This run uses the ASAP7 PDK with modified .lib files. The gates' delay, capacitance and power values were changed, so the results differ from those of the original ASAP7. The other PDK files (.lef, .gds, wire RC) are unchanged.

<file path="src/rtl/quad_step_gen.sv">
// quad_step_gen: quadrature rotary-encoder emulator (PmodENC transmit side).
// Accepts step commands (direction, detent count) and drives A/B quadrature
// edges at a fixed edge rate, tracks the expected wrapped position, and
// emulates a pushbutton with a fixed hold time.
//
// Ports:
//   clk        system clock, rising edge
//   rst        synchronous active-high reset
//   cmd_valid  step command present
//   cmd_dir    1 = clockwise (A leads), 0 = counter-clockwise (B leads)
//   cmd_steps  detents to emit (0 legal)
//   cmd_ready  command can be accepted
//   btn_req    one-cycle button press request
//   A, B       quadrature outputs, rest state 11
//   BTN        emulated pushbutton level
//   pos        position after completed detents, 0..MAX-1
//   done       one-cycle pulse when a command completes
module quad_step_gen #(
  parameter int unsigned STEP_CYCLES = 50000,
  parameter int unsigned BTN_CYCLES  = 500000,
  parameter logic [7:0]  MAX         = 8'd120
) (
  input  logic       clk,
  input  logic       rst,
  input  logic       cmd_valid,
  input  logic       cmd_dir,
  input  logic [7:0] cmd_steps,
  output logic       cmd_ready,
  input  logic       btn_req,
  output logic       A,
  output logic       B,
  output logic       BTN,
  output logic [7:0] pos,
  output logic       done
);

  localparam int unsigned StepW = (STEP_CYCLES > 1) ? $clog2(STEP_CYCLES) : 1;
  localparam int unsigned BtnW  = (BTN_CYCLES > 1) ? $clog2(BTN_CYCLES) : 1;
  localparam logic [StepW-1:0] StepReload = StepW'(STEP_CYCLES - 1);
  localparam logic [BtnW-1:0]  BtnReload  = BtnW'(BTN_CYCLES - 1);

  typedef enum logic [1:0] {StIdle, StRun, StFin} state_e;

  state_e           state_q;
  logic [StepW-1:0] timer_q;
  logic [1:0]       phase_q;   // edge index within the current detent
  logic [7:0]       remain_q;
  logic             dir_q;
  logic             a_q, b_q, ready_q, done_q;
  logic [7:0]       pos_q;
  logic [7:0]       pos_step;

  logic             btn_q;
  logic [BtnW-1:0]  btn_cnt_q;

  // Position after one more detent in the latched direction, wrapping modulo MAX.
  always_comb begin
    pos_step = pos_q;
    if (dir_q) begin
      pos_step = (pos_q == MAX - 8'd1) ? 8'd0 : pos_q + 8'd1;
    end else begin
      pos_step = (pos_q == 8'd0) ? MAX - 8'd1 : pos_q - 8'd1;
    end
  end

  always_ff @(posedge clk) begin
    if (rst) begin
      state_q  <= StIdle;
      timer_q  <= '0;
      phase_q  <= 2'd0;
      remain_q <= 8'd0;
      dir_q    <= 1'b0;
      a_q      <= 1'b1;
      b_q      <= 1'b1;
      pos_q    <= 8'd0;
      ready_q  <= 1'b1;
      done_q   <= 1'b0;
    end else begin
      done_q <= 1'b0;
      unique case (state_q)
        StIdle: begin
          if (ready_q && cmd_valid) begin
            ready_q  <= 1'b0;
            dir_q    <= cmd_dir;
            remain_q <= cmd_steps;
            timer_q  <= StepReload;
            phase_q  <= 2'd0;
            state_q  <= (cmd_steps == 8'd0) ? StFin : StRun;
          end else begin
            // Re-arms one cycle after FIN so cmd_ready lands at T+4N*STEP+2.
            ready_q <= 1'b1;
          end
        end
        StRun: begin
          if (timer_q == '0) begin
            timer_q <= StepReload;
            phase_q <= phase_q + 2'd1;
            // CW toggles A on even edges (A leads); CCW toggles A on odd edges.
            if (dir_q ^ phase_q[0]) begin
              a_q <= ~a_q;
            end else begin
              b_q <= ~b_q;
            end
            if (phase_q == 2'd3) begin
              pos_q    <= pos_step;
              remain_q <= remain_q - 8'd1;
              if (remain_q == 8'd1) begin
                state_q <= StFin;
              end
            end
          end else begin
            timer_q <= timer_q - 1'b1;
          end
        end
        StFin: begin
          done_q  <= 1'b1;
          state_q <= StIdle;
        end
        default: state_q <= StIdle;
      endcase
    end
  end

  // Button hold timer: independent of stepping; requests during a hold are dropped.
  always_ff @(posedge clk) begin
    if (rst) begin
      btn_q     <= 1'b0;
      btn_cnt_q <= '0;
    end else if (btn_q) begin
      if (btn_cnt_q == '0) begin
        btn_q <= 1'b0;
      end else begin
        btn_cnt_q <= btn_cnt_q - 1'b1;
      end
    end else if (btn_req) begin
      btn_q     <= 1'b1;
      btn_cnt_q <= BtnReload;
    end
  end

  assign A         = a_q;
  assign B         = b_q;
  assign BTN       = btn_q;
  assign pos       = pos_q;
  assign done      = done_q;
  assign cmd_ready = ready_q;

endmodule

</file>
<file path="config.mk">
export PLATFORM = asap7
export DESIGN_NAME = quad_step_gen
export DESIGN_NICKNAME = d
export VERILOG_FILES = /design/src/rtl/quad_step_gen.sv
export SDC_FILE = /design/constraint.sdc
export NUM_CORES = 1
export LEC_CHECK = 0
export BUFFER_PORTS_ARGS = -buffer_cell BUFx3_ASAP7_75t_R
export CORE_MARGIN = 3
export CORE_UTILIZATION = 28
export CORNER = WC
export DETAILED_ROUTE_END_ITERATION = 7
export PLACE_DENSITY = 0.42
export SLEW_MARGIN = 20
export SYNTH_ARGS = -nofsm -noshare
export SYNTH_HDL_FRONTEND = slang
export SYNTH_SLANG_ARGS = --single-unit
export WC_NLDM_LIB_FILES = /design/modified/asap7sc7p5t_AO_RVT_SS_nldm_211120.lib /design/modified/asap7sc7p5t_INVBUF_RVT_SS_nldm_220122.lib /design/modified/asap7sc7p5t_OA_RVT_SS_nldm_211120.lib /design/modified/asap7sc7p5t_SIMPLE_RVT_SS_nldm_211120.lib /design/modified/asap7sc7p5t_SEQ_RVT_SS_nldm_220123.lib
</file>
<file path="constraint.sdc">
# times in ps, capacitances in fF
create_clock -name clk -period 400 [get_ports clk]
set_clock_uncertainty 20 [all_clocks]
set_input_delay 120 -clock clk [delete_from_list [all_inputs] [get_ports clk]]
set_output_delay 120 -clock clk [all_outputs]
set_load 3 [all_outputs]
</file>
<file path="asap7_excerpts/config.mk">
# Excerpt of asap7/config.mk
# A value set with ?= is a default, which the design's own settings replace.
export DONT_USE_CELLS          = *x1p*_ASAP7* *xp*_ASAP7*
export DONT_USE_CELLS          += SDF* ICG*
export IO_PLACER_H             ?= M4
export IO_PLACER_V             ?= M5
export MIN_ROUTING_LAYER       ?= M2
export MIN_CLK_ROUTING_LAYER   ?= M4
export MAX_ROUTING_LAYER       ?= M7
</file>
<file path="asap7_excerpts/tech.lef">
# Excerpt of asap7/lef/asap7_tech_1x_201209.lef
LAYER M1
  TYPE ROUTING ;
  DIRECTION VERTICAL ;
  PITCH 0.036 ;
  WIDTH 0.018 ;
END M1
LAYER M2
  TYPE ROUTING ;
  DIRECTION HORIZONTAL ;
  WIDTH 0.018 ;
  PITCH 0.045 0.036 ;
END M2
LAYER M3
  TYPE ROUTING ;
  DIRECTION VERTICAL ;
  PITCH 0.036 ;
  WIDTH 0.018 ;
END M3
LAYER M4
  TYPE ROUTING ;
  DIRECTION HORIZONTAL ;
  PITCH 0.048 ;
  WIDTH 0.024 ;
END M4
LAYER M5
  TYPE ROUTING ;
  DIRECTION VERTICAL ;
  PITCH 0.048 ;
  WIDTH 0.024 ;
END M5
LAYER M6
  TYPE ROUTING ;
  DIRECTION HORIZONTAL ;
  PITCH 0.064 ;
  WIDTH 0.032 ;
END M6
LAYER M7
  TYPE ROUTING ;
  DIRECTION VERTICAL ;
  PITCH 0.064 ;
  WIDTH 0.032 ;
  TYPE ROUTING ;
  DIRECTION VERTICAL ;
END M7
# Excerpt of asap7/lef/asap7sc7p5t_28_R_1x_220121a.lef
SITE asap7sc7p5t
  CLASS CORE ;
  SIZE 0.054 BY 0.270 ;
END asap7sc7p5t
</file>
<file path="asap7_excerpts/setRC.tcl">
# Excerpt of asap7/setRC.tcl
# Resistance in kohm and capacitance in fF, per um of wire. Final timing uses extracted values instead.
set_layer_rc -layer M2 -resistance 4.62311E-02 -capacitance 1.84542E-01
set_layer_rc -layer M3 -resistance 3.63251E-02 -capacitance 1.53955E-01
set_layer_rc -layer M4 -resistance 2.03083E-02 -capacitance 1.89434E-01
set_layer_rc -layer M5 -resistance 1.93005E-02 -capacitance 1.71593E-01
set_layer_rc -layer M6 -resistance 1.18619E-02 -capacitance 1.76146E-01
set_layer_rc -layer M7 -resistance 1.25311E-02 -capacitance 1.47030E-01
set_wire_rc -signal -resistance 3.23151E-02 -capacitance 1.73323E-01
set_wire_rc -clock -resistance 5.13971E-02 -capacitance 1.44549E-01
</file>
<file path="asap7_excerpts/modified/cells.lib">
/* Modified .lib (not the original ASAP7 values) */
/* Excerpt of the modified library that the flow read. Cells: for some kinds of gate, the type with
   the most instances after synthesis (run 1). Some cells of the worst setup path after synthesis
   (run 1) are included. Delay tables are given for some arcs of that path, cut to the rows and
   columns near its slews and loads. Further tables are examples, with their first few index points
   only. All files have the units and conditions of the first. Everything else is left out. */
/* /design/modified/asap7sc7p5t_AO_RVT_SS_nldm_211120.lib (modified) */
library (asap7sc7p5t_AO_RVT_SS_nldm_211120) {
  delay_model : table_lookup;
  capacitive_load_unit (1,ff);
  leakage_power_unit : "1pW";
  time_unit : "1ps";
  voltage_unit : "1V";
  nom_voltage : 0.63;
  lu_table_template (delay_template_7x7_x1) {
    variable_1 : input_net_transition;
    variable_2 : total_output_net_capacitance;
  }
  power_lut_template (power_template_7x7_x1) {
    variable_1 : input_transition_time;
    variable_2 : total_output_net_capacitance;
  }
  cell (AO21x1_ASAP7_75t_R) {
    area : 0.08748;
    leakage_power () {
      value : 2441.22;
    }
    pin (Y) {
      direction : output;
      function : "(A1 * A2) + (B)";
      internal_power () {
        related_pin : "B";
        when : "(!A1 * !A2)";
        rise_power (power_template_7x7_x1) {
          index_1 ("5, 10");
          index_2 ("0.72, 1.44, 2.88");
          values ( \
            "0.0561458, 0.0579877, 0.0593953", \
            "0.0545195, 0.0564326, 0.0579732" \
          );
        }
      }
    }
    pin (A1) {
      direction : input;
      capacitance : 0.41675;
      rise_capacitance : 0.41675;
      fall_capacitance : 0.410719;
    }
    pin (A2) {
      direction : input;
      capacitance : 0.427884;
      rise_capacitance : 0.427691;
      fall_capacitance : 0.427884;
    }
    pin (B) {
      direction : input;
      capacitance : 0.428604;
      rise_capacitance : 0.425526;
      fall_capacitance : 0.428604;
    }
  }
  cell (AOI211x1_ASAP7_75t_R) {
    area : 0.17496;
    pin (Y) {
      direction : output;
      function : "(!A1 * !B * !C) + (!A2 * !B * !C)";
      timing () {
        related_pin : "A2";
        timing_sense : negative_unate;
        timing_type : combinational;
        cell_rise (delay_template_7x7_x1) {
          index_1 ("5, 10, 20");
          index_2 ("0.72, 1.44, 2.88");
          values ( \
            "17.1046, 23.0645, 34.8394", \
            "18.1881, 24.1956, 36.0264", \
            "19.9413, 25.9976, 37.8877" \
          );
        }
      }
    }
    pin (A1) {
      direction : input;
      capacitance : 0.616192;
      rise_capacitance : 0.614089;
      fall_capacitance : 0.616192;
    }
    pin (A2) {
      direction : input;
      capacitance : 0.682718;
      rise_capacitance : 0.675022;
      fall_capacitance : 0.682718;
    }
    pin (B) {
      direction : input;
      capacitance : 0.664294;
      rise_capacitance : 0.657219;
      fall_capacitance : 0.664294;
    }
    pin (C) {
      direction : input;
      capacitance : 0.732571;
      rise_capacitance : 0.732571;
      fall_capacitance : 0.730262;
    }
  }
}
/* /design/modified/asap7sc7p5t_INVBUF_RVT_SS_nldm_220122.lib (modified) */
library (asap7sc7p5t_INVBUF_RVT_SS_nldm_211120) {
  lu_table_template (delay_template_7x7_x1) {
    variable_1 : input_net_transition;
    variable_2 : total_output_net_capacitance;
  }
  cell (BUFx2_ASAP7_75t_R) {
    area : 0.0729;
    leakage_power () {
      value : 1376.71;
    }
    pin (Y) {
      direction : output;
      function : "A";
      timing () {
        related_pin : "A";
        timing_sense : positive_unate;
        timing_type : combinational;
        cell_rise (delay_template_7x7_x1) {
          index_1 ("5, 10, 20");
          index_2 ("1.44, 2.88");
          values ( \
            "18.0613, 21.9816", \
            "19.4651, 23.4029", \
            "22.1238, 26.0261" \
          );
        }
      }
    }
    pin (A) {
      direction : input;
      capacitance : 0.48624;
      rise_capacitance : 0.48624;
      fall_capacitance : 0.48612;
    }
  }
  cell (INVx1_ASAP7_75t_R) {
    area : 0.04374;
    leakage_power () {
      value : 891.019;
    }
    pin (Y) {
      direction : output;
      function : "!A";
      timing () {
        related_pin : "A";
        timing_sense : negative_unate;
        timing_type : combinational;
        cell_rise (delay_template_7x7_x1) {
          index_1 ("5, 10, 20");
          index_2 ("0.72, 1.44, 2.88");
          values ( \
            "7.05458, 10.3825, 16.9539", \
            "8.3109, 11.6618, 18.2407", \
            "10.7991, 14.2204, 20.8141" \
          );
        }
      }
    }
    pin (A) {
      direction : input;
      capacitance : 0.520889;
      rise_capacitance : 0.520889;
      fall_capacitance : 0.520301;
    }
  }
}
/* /design/modified/asap7sc7p5t_OA_RVT_SS_nldm_211120.lib (modified) */
library (asap7sc7p5t_OA_RVT_SS_nldm_211120) {
  lu_table_template (delay_template_7x7_x1) {
    variable_1 : input_net_transition;
    variable_2 : total_output_net_capacitance;
  }
  cell (OA21x2_ASAP7_75t_R) {
    area : 0.10206;
    leakage_power () {
      value : 1896.72;
    }
    pin (Y) {
      direction : output;
      function : "(A1 * B) + (A2 * B)";
      timing () {
        related_pin : "A1";
        timing_sense : positive_unate;
        timing_type : combinational;
        cell_rise (delay_template_7x7_x1) {
          index_1 ("5, 10, 20");
          index_2 ("1.44, 2.88");
          values ( \
            "25.3657, 30.2396", \
            "26.6519, 31.5324", \
            "29.5518, 34.4091" \
          );
        }
      }
    }
    pin (A1) {
      direction : input;
      capacitance : 0.441184;
      rise_capacitance : 0.437165;
      fall_capacitance : 0.441184;
    }
    pin (A2) {
      direction : input;
      capacitance : 0.466915;
      rise_capacitance : 0.466915;
      fall_capacitance : 0.466245;
    }
    pin (B) {
      direction : input;
      capacitance : 0.457183;
      rise_capacitance : 0.457183;
      fall_capacitance : 0.45197;
    }
  }
}
/* /design/modified/asap7sc7p5t_SIMPLE_RVT_SS_nldm_211120.lib (modified) */
library (asap7sc7p5t_SIMPLE_RVT_SS_nldm_211120) {
  lu_table_template (delay_template_7x7_x1) {
    variable_1 : input_net_transition;
    variable_2 : total_output_net_capacitance;
  }
  power_lut_template (power_template_7x7_x1) {
    variable_1 : input_transition_time;
    variable_2 : total_output_net_capacitance;
  }
  cell (AND3x1_ASAP7_75t_R) {
    area : 0.08748;
    leakage_power () {
      value : 1055.46;
    }
    pin (Y) {
      direction : output;
      function : "(A * B * C)";
      timing () {
        related_pin : "A";
        timing_sense : positive_unate;
        timing_type : combinational;
        cell_rise (delay_template_7x7_x1) {
          index_1 ("5, 10");
          index_2 ("0.72, 1.44, 2.88");
          values ( \
            "22.0068, 26.0102, 32.9555", \
            "22.8375, 26.8173, 33.7824" \
          );
        }
      }
      internal_power () {
        related_pin : "C";
        rise_power (power_template_7x7_x1) {
          index_1 ("5, 10, 20");
          index_2 ("0.72, 1.44");
          values ( \
            "0.0815787, 0.0846102", \
            "0.0796318, 0.082596", \
            "0.0769199, 0.0796964" \
          );
        }
      }
    }
    pin (A) {
      direction : input;
      capacitance : 0.526721;
      rise_capacitance : 0.525164;
      fall_capacitance : 0.526721;
    }
    pin (B) {
      direction : input;
      capacitance : 0.490688;
      rise_capacitance : 0.490688;
      fall_capacitance : 0.481905;
    }
    pin (C) {
      direction : input;
      capacitance : 0.489929;
      rise_capacitance : 0.489929;
      fall_capacitance : 0.479449;
    }
  }
  cell (NAND2x1_ASAP7_75t_R) {
    area : 0.08748;
    leakage_power () {
      value : 1458.46;
    }
    pin (Y) {
      direction : output;
      function : "(!A) + (!B)";
      timing () {
        related_pin : "A";
        timing_sense : negative_unate;
        timing_type : combinational;
        cell_rise (delay_template_7x7_x1) {
          index_1 ("5, 10, 20");
          index_2 ("0.72, 1.44");
          values ( \
            "8.00099, 10.538", \
            "8.87983, 11.4386", \
            "10.7708, 13.314" \
          );
        }
      }
    }
    pin (A) {
      direction : input;
      capacitance : 0.721421;
      rise_capacitance : 0.721421;
      fall_capacitance : 0.696088;
    }
    pin (B) {
      direction : input;
      capacitance : 0.721066;
      rise_capacitance : 0.720995;
      fall_capacitance : 0.721066;
    }
  }
  cell (NOR2x1_ASAP7_75t_R) {
    area : 0.08748;
    leakage_power () {
      value : 1920.59;
    }
    pin (Y) {
      direction : output;
      function : "(!A * !B)";
      timing () {
        related_pin : "A";
        timing_sense : negative_unate;
        timing_type : combinational;
        cell_rise (delay_template_7x7_x1) {
          index_1 ("5, 10, 20");
          index_2 ("0.72, 1.44");
          values ( \
            "6.69346, 8.9255", \
            "7.47686, 9.72547", \
            "8.83306, 11.0985" \
          );
        }
      }
    }
    pin (A) {
      direction : input;
      capacitance : 0.874391;
      rise_capacitance : 0.849176;
      fall_capacitance : 0.874391;
    }
    pin (B) {
      direction : input;
      capacitance : 0.888758;
      rise_capacitance : 0.888758;
      fall_capacitance : 0.887156;
    }
  }
  cell (OR3x1_ASAP7_75t_R) {
    area : 0.08748;
    leakage_power () {
      value : 1177.71;
    }
    pin (Y) {
      direction : output;
      function : "(A) + (B) + (C)";
      timing () {
        related_pin : "C";
        timing_sense : positive_unate;
        timing_type : combinational;
        cell_fall (delay_template_7x7_x1) {
          index_1 ("20, 40");
          index_2 ("0.72, 1.44, 2.88");
          values ( \
            "42.5866, 47.6659, 55.9721", \
            "45.9646, 51.0378, 59.3156" \
          );
        }
      }
    }
    pin (A) {
      direction : input;
      capacitance : 0.571146;
      rise_capacitance : 0.571146;
      fall_capacitance : 0.570377;
    }
    pin (B) {
      direction : input;
      capacitance : 0.531339;
      rise_capacitance : 0.524481;
      fall_capacitance : 0.531339;
    }
    pin (C) {
      direction : input;
      capacitance : 0.531881;
      rise_capacitance : 0.52259;
      fall_capacitance : 0.531881;
    }
  }
  cell (OR4x1_ASAP7_75t_R) {
    area : 0.10206;
    pin (Y) {
      direction : output;
      function : "(A) + (B) + (C) + (D)";
      timing () {
        related_pin : "D";
        timing_sense : positive_unate;
        timing_type : combinational;
        cell_fall (delay_template_7x7_x1) {
          index_1 ("5, 10");
          index_2 ("0.72, 1.44");
          values ( \
            "52.3315, 58.124", \
            "53.2773, 59.0822" \
          );
        }
      }
    }
    pin (A) {
      direction : input;
      capacitance : 0.576148;
      rise_capacitance : 0.576148;
      fall_capacitance : 0.573217;
    }
    pin (B) {
      direction : input;
      capacitance : 0.530275;
      rise_capacitance : 0.52362;
      fall_capacitance : 0.530275;
    }
    pin (C) {
      direction : input;
      capacitance : 0.526087;
      rise_capacitance : 0.517865;
      fall_capacitance : 0.526087;
    }
    pin (D) {
      direction : input;
      capacitance : 0.545944;
      rise_capacitance : 0.535903;
      fall_capacitance : 0.545944;
    }
  }
  cell (OR5x1_ASAP7_75t_R) {
    area : 0.11664;
    pin (Y) {
      direction : output;
      function : "(A) + (B) + (C) + (D) + (E)";
      timing () {
        related_pin : "E";
        timing_sense : positive_unate;
        timing_type : combinational;
        cell_fall (delay_template_7x7_x1) {
          index_1 ("10, 20");
          index_2 ("0.72, 1.44, 2.88");
          values ( \
            "66.0578, 72.5842, 82.8873", \
            "67.8163, 74.3311, 84.6132" \
          );
        }
      }
    }
    pin (A) {
      direction : input;
      capacitance : 0.50238;
      rise_capacitance : 0.50238;
      fall_capacitance : 0.500215;
    }
    pin (B) {
      direction : input;
      capacitance : 0.452129;
      rise_capacitance : 0.445643;
      fall_capacitance : 0.452129;
    }
    pin (C) {
      direction : input;
      capacitance : 0.450522;
      rise_capacitance : 0.442079;
      fall_capacitance : 0.450522;
    }
    pin (D) {
      direction : input;
      capacitance : 0.451853;
      rise_capacitance : 0.441908;
      fall_capacitance : 0.451853;
    }
    pin (E) {
      direction : input;
      capacitance : 0.490537;
      rise_capacitance : 0.479564;
      fall_capacitance : 0.490537;
    }
  }
  cell (XNOR2x2_ASAP7_75t_R) {
    area : 0.16038;
    leakage_power () {
      value : 3214.36;
    }
    pin (Y) {
      direction : output;
      function : "(A * B) + (!A * !B)";
      timing () {
        related_pin : "A";
        timing_sense : positive_unate;
        timing_type : combinational;
        when : "B";
        cell_rise (delay_template_7x7_x1) {
          index_1 ("5, 10, 20");
          index_2 ("1.44, 2.88");
          values ( \
            "20.9468, 24.8126", \
            "21.8161, 25.6833", \
            "23.5295, 27.3895" \
          );
        }
      }
    }
    pin (A) {
      direction : input;
      capacitance : 0.920235;
      rise_capacitance : 0.919405;
      fall_capacitance : 0.920235;
    }
    pin (B) {
      direction : input;
      capacitance : 0.875967;
      rise_capacitance : 0.875967;
      fall_capacitance : 0.789121;
    }
  }
}
/* /design/modified/asap7sc7p5t_SEQ_RVT_SS_nldm_220123.lib (modified) */
library (asap7sc7p5t_SEQ_RVT_SS_nldm_220123) {
  lu_table_template (delay_template_7x7) {
    variable_1 : input_net_transition;
    variable_2 : total_output_net_capacitance;
  }
  power_lut_template (passive_power_template_7x1) {
    variable_1 : input_transition_time;
  }
  cell (DFFHQNx1_ASAP7_75t_R) {
    area : 0.2916;
    leakage_power () {
      value : 4092.71;
    }
    pin (QN) {
      direction : output;
      function : "IQN";
      timing () {
        related_pin : "CLK";
        timing_sense : non_unate;
        timing_type : rising_edge;
        cell_rise (delay_template_7x7) {
          index_1 ("5, 10, 20");
          index_2 ("0.72, 1.44");
          values ( \
            "57.1816, 63.5238", \
            "58.6814, 65.0193", \
            "61.736, 68.0698" \
          );
        }
      }
    }
    pin (CLK) {
      direction : input;
      capacitance : 0.375176;
      rise_capacitance : 0.375116;
      fall_capacitance : 0.375176;
      internal_power () {
        when : "(!D * !QN)";
        fall_power (passive_power_template_7x1) {
          index_1 ("5, 10, 20");
          values ( \
            "0.428737, 0.426739, 0.422847" \
          );
        }
      }
    }
    pin (D) {
      direction : input;
      capacitance : 0.44077;
      rise_capacitance : 0.44077;
      fall_capacitance : 0.435672;
    }
    ff (IQN,IQNN) {
      clocked_on : "CLK";
      next_state : "!D";
    }
  }
}
</file>
The following results are with the modified .lib, not the original.
Word-level counts from Yosys, hierarchy flattened
Cells that the tools add are included.
{"block": "op_classes", "reduce_logical": 17, "n_bitwise": 4, "n_addsub": 6, "mux": 27, "n_eq_ne": 10}
{"op": "$mux 19", "n": 3}
{"op": "$mux 8", "n": 6}
{"op": "$mux 16", "n": 2}
{"op": "$pmux 16 s2", "n": 1}
{"op": "$logic_not 19->1", "n": 1}
{"op": "$sub 19x1->19 const B", "n": 1}
{"op": "$logic_not 16->1", "n": 1}
{"op": "$logic_not 8->1", "n": 2}
{"op": "$pmux 8 s2", "n": 1}
{"op": "$sub 16x1->16 const B", "n": 1}
{"op": "$sub 8x1->8 const B", "n": 2}
{"op": "$mux 2", "n": 7}
{"op": "$reduce_and 3->1", "n": 4}
{"op": "$ne 2x2->1 const B", "n": 5}
{"op": "$add 8x1->8 const B", "n": 1}
{"op": "$eq 8x1->1 const B", "n": 1}
{"op": "$eq 8x7->1 const B", "n": 1}
{"op": "$pmux 2 s2", "n": 2}
{"op": "$reduce_and 4->1", "n": 2}
{"op": "$reduce_and 2->1", "n": 3}
{"op": "$mux 1", "n": 5}
{"op": "$eq 2x2->1 const B", "n": 2}
{"op": "$reduce_bool 2->1", "n": 2}
{"op": "$not 1->1", "n": 3}
{"op": "5 further kinds", "n": 5}
{"block": "word_totals", "in_bits": 13, "regBits": 61, "wordCells": 76}

Logic depth before layout (Yosys ltp)
Gate-level depths: netlist (run 1).
{"block": "depth", "word_depth": 5, "mapped_depth": 8}

Least setup slack after synthesis (run 1)
Ideal clock, no wire load.
{"block": "synth_path", "path_kind": "input to register", "start": "input cmd_steps[7]", "end": "register state_q[1]", "slack_ps": 54.8, "path_stages": 4, "arrival_time_ps": 300.3, "t_required_ps": 355.1, "path_buffers": 0, "cell_sequence": "OR4x1 -> OR5x1 -> OR3x1 -> AOI211x1"}
{"block": "synth_via", "elab_chain_cells": 4}
{"item": "start, declared", "line_no": "27", "rtl": "input logic [7:0] cmd_steps,"}
{"item": "$logic_not 8->1", "line_no": "88", "rtl": "state_q <= (cmd_steps == 8'd0) ? StFin : StRun;"}
{"item": "$mux 2", "line_no": "88"}
{"item": "$mux 2", "line_no": "82", "rtl": "if (ready_q && cmd_valid) begin"}
{"item": "$pmux 2 s2", "line_no": "80", "rtl": "unique case (state_q)"}
{"item": "end signal, assigned", "line_no": "88"}
{"item": "end signal, assigned", "line_no": "108", "rtl": "state_q <= StFin;"}
{"item": "end signal, assigned", "line_no": "117", "rtl": "state_q <= StIdle;"}
{"item": "end, declared", "line_no": "44", "rtl": "state_e state_q;"}
Every way passes these cells. The select of a mux whose other input is x is not followed.
A chain may end at the register's enable or synchronous reset.

Final worst setup path (run 1)
{"block": "layout_path", "start": "register pos_q[3] (netlist: pos[3])", "end": "output pos[3]"}
{"item": "start, declared", "line_no": "50", "rtl": "logic [7:0] pos_q;"}
{"item": "start signal, assigned", "line_no": "105", "rtl": "pos_q <= pos_step;"}
{"item": "end, declared", "line_no": "33", "rtl": "output logic [7:0] pos,"}
No word-level cell between the ends.

Use of the excerpt's cells after synthesis (run 1)
{"cell_type": "DFFHQNx1", "n": 61, "total_area_um2": 17.788}
{"cell_type": "BUFx2", "n": 38, "total_area_um2": 2.770}
{"cell_type": "INVx1", "n": 38, "total_area_um2": 1.662}
{"cell_type": "AND3x1", "n": 35, "total_area_um2": 3.062}
{"cell_type": "AO21x1", "n": 33, "total_area_um2": 2.887}
{"cell_type": "NAND2x1", "n": 25, "total_area_um2": 2.187}
{"cell_type": "NOR2x1", "n": 18, "total_area_um2": 1.575}
{"cell_type": "XNOR2x2", "n": 14, "total_area_um2": 2.245}
{"cell_type": "OA21x2", "n": 14, "total_area_um2": 1.429}
{"cell_type": "OR3x1", "n": 12, "total_area_um2": 1.050}
{"cell_type": "AOI211x1", "n": 6, "total_area_um2": 1.050}
{"cell_type": "OR5x1", "n": 2, "total_area_um2": 0.233}
{"cell_type": "OR4x1", "n": 1, "total_area_um2": 0.102}
{"cell_type": "types not in the excerpt (22)", "n": 138, "total_area_um2": 16.694}
{"cell_type": "all cells", "n": 435, "total_area_um2": 54.733}

Cell delays on the worst setup path before layout (run 1)
Ideal clock, no wire load.
{"block": "synth_path_start", "path_kind": "input to register", "input_arrival_ps": 120.0}
{"cell_type": "OR4x1", "pins": "D -> Y", "edge_in_out": "fall -> fall", "input_transition_ps": 0.0, "fanout": 1, "load_cap_fF": 0.49, "cell_delay_ps": 49.5, "out_arrival_ps": 169.5}
{"cell_type": "OR5x1", "pins": "E -> Y", "edge_in_out": "fall -> fall", "input_transition_ps": 18.3, "fanout": 2, "load_cap_fF": 1.01, "cell_delay_ps": 70.2, "out_arrival_ps": 239.7}
{"cell_type": "OR3x1", "pins": "C -> Y", "edge_in_out": "fall -> fall", "input_transition_ps": 27.1, "fanout": 1, "load_cap_fF": 0.68, "cell_delay_ps": 43.5, "out_arrival_ps": 283.2}
{"cell_type": "AOI211x1", "pins": "A2 -> Y", "edge_in_out": "fall -> rise", "input_transition_ps": 17.2, "fanout": 1, "load_cap_fF": 0.44, "cell_delay_ps": 17.1, "out_arrival_ps": 300.3}
{"block": "synth_path_end", "arrival_time_ps": 300.3, "t_required_ps": 355.1, "slack_ps": 54.8}

The following results are with the modified .lib, not the original.
==> run summary, run 1 <==
drt pass-1 iters - 2
reg2reg end - phase_q[1]$_SDFFE_PP0P_
Chip Height - 19.98 um
synthesized-area fraction occupied by adder cells - 0
CP max FO - 8
XOR/XNOR Fraction of Synth Area - 0.06180
status - complete, no violations
vias in the first global route - 3584
final hold viol count - 0
routed length on M4 - 77 um
post-route ant nets - 0
Power Total - 0.4196 mW
synthesized area - 54.73 um2
nets@finish - 456
Worst Min Path Start - btn_cnt_q[18]$_SDFFE_PP0P_
Final Setup Violations - 0
pwr dens - 7036 nW/um2
largest net degree at the start of global routing - 36
GR Overflow Total - 0
ant diodes - 0
compound-gate portion of the synthesized area - 0.2544
initial core utilization - 0.2910
I/O pin cnt - 26
Slew @ Worst Pin - 129.4 ps
pins over their slew limit - 0
Seq/Total Area, Yosys - 0.3250
Max Root-Sink Buffers - 2
global router's overall resource usage - 0.03618
Fmax - 2.752 GHz
average wire per standard cell - 2.199 um
RePlAce Congestion - 0.5412
M2 WL - 540 um
Remaining DRCs - 0
r2r setup slk - 49 ps
Mapped Avg Cell Area - 0.1258 um2
initial DRC count - 60
total number of vias - 3907
Chip Width - 19.98 um
Synth area leader - DFFHQNx1
CTS tree - done
Seq cells post-synth - 61
Mapped Nets - 448
Placement Rows - 50
Worst Setup End Kind - primary output
Yosys Warn Count - 1
DR WL M3 - 560 um
main combinational cell family by area after synthesis - simple AND/OR/NAND/NOR gates
hold path depth - 2
leakage power - 762.4 nW
share of flip-flops with an asynchronous set or reset - 0
Gate Count Post-Synth - 435
Synth top area share - 0.3250
critical path class - reg -> out
Worst EP arrival - 223 ps
clock sink count - 61
Via density - 7.143
most common cell after layout, fill and taps aside - DFFHQNx1
CTS H-tree lvls - 3
Distinct cells, synth - 35
RSZ-0062 raised after global routing - no
Hold WC Path Type - reg -> reg
detailed-route wire length - 1.203 mm
clock slew seen by the registers of the worst setup and hold paths - 22 ps
post-synthesis simple-gate area fraction - 0.2608
CP Cell Sequence - INVx1, BUFx3
area grow syn2layout - 8.951%
IO Port Bufs - 25
Setup Buffers After CTS - 0
CP required - 260 ps
Hold EP - btn_cnt_q[18]$_SDFFE_PP0P_
Setup TNS Final - 0 ps
top_reg_cell synth - DFFHQNx1
nature of the critical path startpoint - flip-flop
WHS - 53.75 ps
most frequent cells in the layout - DFFHQNx1, BUFx3, INVx1
full die area - 399.2 um2
FILL cells - 915
clock latency on the worst-skew pair - 64 ps
final worst-path cycle share - 0.9084
Post-DP HPWL - 864.7 um
share of layout cells above drive strength 1 - 0.2998
CTS buffer count - 9
Root Buffer - BUFx4
Worst path max stage delay - 95 ps
Crit-path slowest cell - DFFHQNx1
r2r worst-path depth - 6
Slew headroom - 0.5958
post-CTS resize count - 0
Hold Buf Count CTS - 0
post-route minimum period - 363.4 ps
Max IR drop VDD - 1.605 mV
top post-synthesis cells by area - DFFHQNx1, AND3x1, AO21x1, BUFx2, XNOR2x2
maxcap violations - 0
global-route wire length before repair - 1.883 mm
r2r startpoint - timer_q[0]$_SDFFE_PP0P_
core area - 188.1 um2
==> state kept, by name, summed over array words and instances, names as in the netlist, 2 cells and up <==
name	cells
phase_q	2
timer_q	16
state_q	2
pos	8
remain_q	8
btn_cnt_q	19
==> logic make-up (layout without fill, tap and decap cells) <==
| kind of cell | Yosys count | after routing |
|---|---|---|
| AND/OR/NAND/NOR | 149 | 149 |
| AO/OA/AOI/OAI | 120 | 120 |
| buffers and inverters | 84 | 96 |
| flip-flops | 61 | 61 |
| XOR/XNOR | 21 | 21 |
==> through the flow <==
step / util / cell area, um2 / std cells / setup WS, ps
final: 0.3171 / 59.63 / 547 / 36.63
after floorplan: - / 54.73 / 435 / 54.80
after CTS: 0.3171 / 59.63 / 547 / 33.01
after global routing: 0.3171 / 59.63 / 547 / 24.68
after detailed placement: 0.3071 / 57.77 / 532 / 28.58
after global placement: 0.3071 / 57.77 / 532 / 29.40
==> worst max-delay path by stage <==
stage / cells past startpoint / slack [ps] / startpoint / endpoint
global placement: 5 / 29 / cmd_steps[7] / state_q[1]$_SDFFE_PP0P_
detailed placement: 5 / 29 / cmd_steps[7] / state_q[1]$_SDFFE_PP0P_
CTS: 2 / 33 / pos[3]$_SDFFE_PP0P_ / pos[3]
finish: 2 / 37 / pos[3]$_SDFFE_PP0P_ / pos[3]
floorplan: 4 / 55 / cmd_steps[7] / state_q[1]$_SDFFE_PP0P_
global route: 2 / 25 / pos[3]$_SDFFE_PP0P_ / pos[3]
==> synthesized netlist by cell type, types with 5 or more instances <==
library cell / n
AOI21x1: 15
BUFx2: 38
AND2x2: 18
NOR2x1: 18
AO21x1: 33
AOI211x1: 6
AO221x1: 6
XNOR2x2: 14
AND4x1: 19
AND5x1: 9
OR3x1: 12
AOI221x1: 5
NAND2x1: 25
XOR2x2: 6
AO32x1: 13
INVx1: 38
OA211x2: 13
DFFHQNx1: 61
OA21x2: 14
AND3x1: 35
OAI21x1: 11
==> worst max-delay path: cells and delay by family (launching register included) <==
| kind | cells | cell delay (ps) |
|---|---|---|
| buffers and inverters | 2 | 64 |
| flip-flops | 1 | 95 |
==> power by group <==
group	leakage, nW	internal [mW]	switching (mW)
Clock	23.6	0.0609	0.0459
Combinational	522	0.0704	0.0672
Sequential	217	0.159	0.0156
Total	762	0.290	0.129
==> metal layers <==
metal  GRT usage  vias up  share of wire
M1             -     1563              -
M2       0.08418     2174           0.45
M3       0.06769      142           0.47
M4       0.01398       28          0.064
M5      0.009694        0          0.019
M6             0        0              0
M7             0        -              0
==> area by class of cell <==
class                           count  area, um2  area share
Timing Repair Buffer               43      3.820     0.06406
Multi-Input combinational cell    290      31.58      0.5296
Inverter                           38      1.662     0.02787
Clock buffer                       15      1.866     0.03130
Sequential cell                    61      17.79      0.2983
Tap cell                          100      2.916     0.04890
Note: power is estimated with default switching activity, not from simulation.
==> inputs of run 2 (changes only) <==
- clock period: 400 -> 370 ps (I/O delays scaled with it)
The following results are with the modified .lib, not the original.
==> run 2 against run 1 <==
Final area increased by 2.4%. Die area unchanged. Combinational power increased by 12%. Sequential cell count unchanged. First-iteration DRC count increased by 40%. Via count increased by 1.5%. Sequential power increased by 7%. Hold slack got worse by 1.8 ps. Core utilization increased by 0.78 points. Critical path type unchanged. Largest power group unchanged. Highest routed layer unchanged.
==> run summary, run 2 (synthesis results as in run 1) <==
nature of the critical path startpoint - flip-flop (unchanged)
drt pass-1 iters - 4 (was 2)
Post-DP HPWL - 875.7 um (was 864.7 um)
most frequent cells in the layout - DFFHQNx1, BUFx3, INVx1 (unchanged)
Hold Buf Count CTS - 0 (unchanged)
FILL cells - 917 (was 915)
global-route wire length before repair - 1.879 mm (was 1.883 mm)
Slew @ Worst Pin - 129.5 ps (was 129.4 ps)
CTS buffer count - 9 (unchanged)
Worst path max stage delay - 99 ps (was 95 ps)
global router's overall resource usage - 0.03634 (was 0.03618)
share of layout cells above drive strength 1 - 0.3203 (was 0.2998)
Reg with most FFs - btn_cnt_q (unchanged)
CTS H-tree lvls - 3 (unchanged)
detailed-route wire length - 1.202 mm (was 1.203 mm)
Via density - 7.095 (was 7.143)
CTS tree - done (unchanged)
critical path class - reg -> out (unchanged)
initial DRC count - 84 (was 60)
Placement Rows - 50 (unchanged)
IO Port Bufs - 25 (unchanged)
clock sink count - 61 (unchanged)
total number of vias - 3966 (was 3907)
Max IR drop VDD - 2.027 mV (was 1.605 mV)
M2 WL - 511 um (was 540 um)
Power Total - 0.4776 mW (was 0.4196 mW)
average wire per standard cell - 2.150 um (was 2.199 um)
routed length on M4 - 90 um (was 77 um)
nets@finish - 467 (was 456)
Max Root-Sink Buffers - 2 (unchanged)
GR Overflow Total - 0 (unchanged)
post-route ant nets - 0 (unchanged)
Root Buffer - BUFx4 (unchanged)
Setup Slack @ Placement - 4.793 ps (was 28.58 ps)
CP max FO - 8 (unchanged)
clock slew seen by the registers of the worst setup and hold paths - 22 ps (about the same)
WHS - 51.97 ps (was 53.75 ps)
Worst Setup End Kind - primary output (unchanged)
Chip Height - 19.98 um (unchanged)
most common cell after layout, fill and taps aside - DFFHQNx1 (unchanged)
CP required - 239 ps (was 260 ps)
pwr dens - 7818 nW/um2 (was 7036 nW/um2)
core area - 188.1 um2 (unchanged)
status - complete, no violations (unchanged)
largest net degree at the start of global routing - 40 (was 36)
Chip Width - 19.98 um (unchanged)
Worst EP arrival - 224 ps (was 223 ps)
maxcap violations - 0 (unchanged)
vias in the first global route - 3668 (was 3584)
CP Cell Sequence - INVx1, BUFx3 (unchanged)
Final Setup Violations - 0 (unchanged)
RSZ-0062 raised after global routing - no (unchanged)
Crit-path slowest cell - DFFHQNx2 (was DFFHQNx1)
full die area - 399.2 um2 (unchanged)
final worst-path cycle share - 0.9603
RePlAce Congestion - 0.5331 (was 0.5412)
initial core utilization - 0.2910 (unchanged)
area grow syn2layout - 11.61% (was 8.951%)
Setup TNS Final - 0 ps (unchanged)
Slew headroom - 0.5954 (was 0.5958)
fin worst setup slack - 14.71 ps (was 36.63 ps)
ant diodes - 0 (unchanged)
max reg flops - 19 (unchanged)
I/O pin cnt - 26 (unchanged)
post-route minimum period - 355.3 ps
leakage power - 786.9 nW (was 762.4 nW)
DR WL M3 - 576 um (was 560 um)
Remaining DRCs - 0 (unchanged)
pins over their slew limit - 0 (unchanged)
Largest regs - btn_cnt_q: 19 flops, timer_q: 16 flops (unchanged)
Hold WC Path Type - in -> reg (was reg -> reg)
final hold viol count - 0 (unchanged)
Fmax - 2.815 GHz
clock latency on the worst-skew pair - 64 ps (about the same)
run 2: cell count changes in the layout (fill, tap and decap cells not counted), sizes merged:
cell | previous run | this run
BUF | 58 | 70
run 2: path summary, 6_finish.rpt:
| kind | from | endpoint | slack (ps) | depth (start not counted) |
|---|---|---|---|---|
| max | pos[3]$_SDFFE_PP0P_ | pos[3] | 15 | 2 |
| min reg2reg | btn_cnt_q[18]$_SDFFE_PP0P_ | btn_cnt_q[18]$_SDFFE_PP0P_ | 53 | 2 |
| min | rst | btn_cnt_q[17]$_SDFFE_PP0P_ | 52 | 3 |
| max reg2reg | btn_cnt_q[1]$_SDFFE_PP0P_ | btn_cnt_q[5]$_SDFFE_PP0P_ | 32 | 5 |
run 2: worst max-delay path, delay by kind of cell, from the launching register on:
kind | cells | cell delay [ps]
buffers and inverters | 2 | 61
DFF | 1 | 99
run 2: cell type report:
| class | count | area [um2] | share of cell area |
|---|---|---|---|
| Multi-Input combinational cell | 290 | 31.58 | 0.5169 |
| Sequential cell | 61 | 17.80 | 0.2914 |
| Timing Repair Buffer | 54 | 4.841 | 0.07924 |
| Tap cell | 100 | 2.916 | 0.04773 |
| Clock buffer | 16 | 2.289 | 0.03747 |
| Inverter | 38 | 1.662 | 0.02721 |
run 2: timing repair:
| item | in CTS | in global routing |
|---|---|---|
| endpoints found under the setup margin | 0 | 1 |
| gates resized for setup | 0 | 1 |
| setup buffers | 0 | 0 |
run 2: stage by stage:
step                std cells    util  cell area, um2
floorplan                 435       -           54.73
global placement          543  0.3126           58.79
detailed placement        543  0.3126           58.79
CTS                       559  0.3247           61.08
global route              559  0.3248           61.09
finish                    559  0.3248           61.09
run 2: layer usage:
| layer | global-route usage | vias to the layer above | share of wire |
|---|---|---|---|
| M5 | 0.008323 | 0 | 0.020 |
| M6 | 0 | 0 | 0 |
| M3 | 0.07068 | 140 | 0.48 |
| M2 | 0.07925 | 2215 | 0.43 |
| M1 | - | 1587 | - |
| M7 | 0 | - | 0 |
| M4 | 0.01790 | 24 | 0.075 |
run 2: power breakdown:
group	switching [mW]	total, mW	internal, mW
Sequential	0.0153	0.187	0.172
Combinational	0.0745	0.154	0.0791
Clock	0.0512	0.136	0.0850
Total	0.141	0.478	0.336
==> inputs of run 3 (changes only) <==
- clock period: 370 -> 420 ps (I/O delays scaled with it)
The following results are with the modified .lib, not the original.
==> run 3 against run 2 <==
Final cell count decreased by 3.8%. Count of clock-buffer cells in the layout decreased by 4. Setup slack improved by 33 ps. Clock power decreased by 46%. Final area decreased by 4.4%. Routed wire length decreased by 0.67%. Via count decreased by 1.6%. Sequential share of layout area increased by 1.3 points.
==> run summary, run 3 (synthesis results as in run 1) <==
Placement Rows - 50 (unchanged)
nature of the critical path startpoint - flip-flop (unchanged)
Post-DP HPWL - 860.8 um (was 875.7 um)
average wire per standard cell - 2.219 um (was 2.150 um)
I/O pin cnt - 26 (unchanged)
CP max FO - 8 (unchanged)
total number of vias - 3904 (was 3966)
CP required - 274 ps (was 239 ps)
CP Cell Sequence - INVx1, BUFx3 (unchanged)
Remaining DRCs - 0 (unchanged)
RSZ-0062 raised after global routing - no (unchanged)
final hold viol count - 0 (unchanged)
area of the multi-input gates - 31.58 um2 (unchanged)
Worst path max stage delay - 96 ps (was 99 ps)
IO Port Bufs - 25 (unchanged)
core area - 188.1 um2 (unchanged)
Cell Count Post-Placement - 526 (was 543)
Worst Setup End Kind - primary output (unchanged)
critical path class - reg -> out (unchanged)
clock sink count - 61 (unchanged)
Hold Buf Count CTS - 0 (unchanged)
area grow syn2layout - 6.660% (was 11.61%)
maxcap violations - 0 (unchanged)
Slew @ Worst Pin - 130.4 ps (was 129.5 ps)
clock share of power - 0.199 (was 0.285)
clock latency on the worst-skew pair - 63 ps (was 64 ps)
CTS buffer count - 9 (unchanged)
post-route cell area - 58.38 um2 (was 61.09 um2)
status - complete, no violations (unchanged)
Max Root-Sink Buffers - 2 (unchanged)
RePlAce Congestion - 0.5284 (was 0.5331)
Final Setup Violations - 0 (unchanged)
largest net degree at the start of global routing - 24 (was 40)
Crit-path slowest cell - DFFHQNx1 (was DFFHQNx2)
full die area - 399.2 um2 (unchanged)
share of layout cells above drive strength 1 - 0.2854 (was 0.3203)
Finished Layout Cells - 538 (was 559)
post-route minimum period - 371.9 ps
Setup Buffers After CTS - 0 (unchanged)
Setup TNS Final - 0 ps (unchanged)
initial core utilization - 0.2910 (unchanged)
Reg with most FFs - btn_cnt_q (unchanged)
CTS H-tree lvls - 3 (unchanged)
final worst-path cycle share - 0.8854
post-CTS resize count - 0 (unchanged)
GR Overflow Total - 0 (unchanged)
placed cell areas - 57.24 um2 (was 58.79 um2)
global-route wire length before repair - 1.846 mm (was 1.879 mm)
Via density - 7.257 (was 7.095)
Slew headroom - 0.5924 (was 0.5954)
Hold WC Path Type - reg -> reg (was in -> reg)
drt pass-1 iters - 3 (was 4)
detailed-route wire length - 1.194 mm (was 1.202 mm)
Chip Height - 19.98 um (unchanged)
combinational share of power - 0.348 (was 0.323)
most frequent cells in the layout - DFFHQNx1, INVx1, BUFx3 (was DFFHQNx1, BUFx3, INVx1)
pwr dens - 6341 nW/um2 (was 7818 nW/um2)
Fmax - 2.689 GHz
Largest regs - btn_cnt_q: 19 flops, timer_q: 16 flops (unchanged)
clock slew seen by the registers of the worst setup and hold paths - 21 ps (was 22 ps)
leakage power - 743.0 nW (was 786.9 nW)
max reg flops - 19 (unchanged)
post-route ant nets - 0 (unchanged)
Chip Width - 19.98 um (unchanged)
Max IR drop VDD - 1.215 mV (was 2.027 mV)
Psw - 0.1195 mW (was 0.1410 mW)
Root Buffer - BUFx4 (unchanged)
global router's overall resource usage - 0.03574 (was 0.03634)
most common cell after layout, fill and taps aside - DFFHQNx1 (unchanged)
Int Pwr - 0.2499 mW (was 0.3358 mW)
sequential power share - 0.453 (was 0.392)
Worst EP arrival - 226 ps (was 224 ps)
Seq. cell area - 17.79 um2 (was 17.80 um2)
WHS - 53.29 ps (was 51.97 ps)
FILL cells - 891 (was 917)
CTS tree - done (unchanged)
initial DRC count - 117 (was 84)
nets@finish - 450 (was 467)
ant diodes - 0 (unchanged)
Net Sw Frac - 0.3228 (was 0.2953)
vias in the first global route - 3547 (was 3668)
pins over their slew limit - 0 (unchanged)
Power Total - 0.3701 mW (was 0.4776 mW)
run 3: cell count changes in the layout (fill, tap and decap cells not counted), sizes merged:
cell and change:
BUF -21
run 3: per-stage QoR:
| stage | utilization | setup slack, ps |
|---|---|---|
| 2_1_floorplan | - | 68.80 |
| 3_3_place_gp | 0.3043 | 44.84 |
| 3_5_place_dp | 0.3043 | 41.45 |
| 4_1_cts | 0.3104 | 43.83 |
| 5_1_grt | 0.3104 | 33.26 |
| 6_report | 0.3104 | 48.14 |
run 3: worst max-delay path: cells and delay by family, from the launching register on:
| family | cells | cell delay [ps] |
|---|---|---|
| flops | 1 | 96 |
| buf+inv | 2 | 66 |
run 3: power by group through the flow:
stage / combinational (mW) / sequential [mW] / clock (mW)
after global placement: 0.129 / 0.171 / 0
final: 0.129 / 0.168 / 0.0738
after global routing: 0.136 / 0.169 / 0.0819
after floorplan: 0.117 / 0.169 / 0
after detailed placement: 0.129 / 0.171 / 0
after CTS: 0.129 / 0.167 / 0.0771
run 3: area by class of cell:
class | instances | share of cell area
tap | 100 | 0.04995
multi-input combinational | 290 | 0.5410
timing repair buffer | 37 | 0.05644
sequential | 61 | 0.3047
clock buffer | 12 | 0.01948
inverter | 38 | 0.02847
run 3: metal layers:
metal / track usage / routed length [um] / vias to the layer above
M7: 0 / 0 / -
M6: 0 / 0 / 0
M5: 0.008519 / 22 / 0
M4: 0.01809 / 85 / 23
M3: 0.06886 / 574 / 143
M2: 0.07799 / 511 / 2190
M1: - / - / 1548
run 3: final timing paths:
kind                         startpoint                    endpoint  slack [ps]  depth (start not counted)
min reg2reg  btn_cnt_q[15]$_SDFFE_PP0P_  btn_cnt_q[15]$_SDFFE_PP0P_          53                          1
max                 pos[3]$_SDFFE_PP0P_                      pos[3]          48                          2
max reg2reg    timer_q[11]$_SDFFE_PP0P_    remain_q[0]$_SDFFE_PP0P_          60                          5
min          btn_cnt_q[15]$_SDFFE_PP0P_  btn_cnt_q[15]$_SDFFE_PP0P_          53                          1
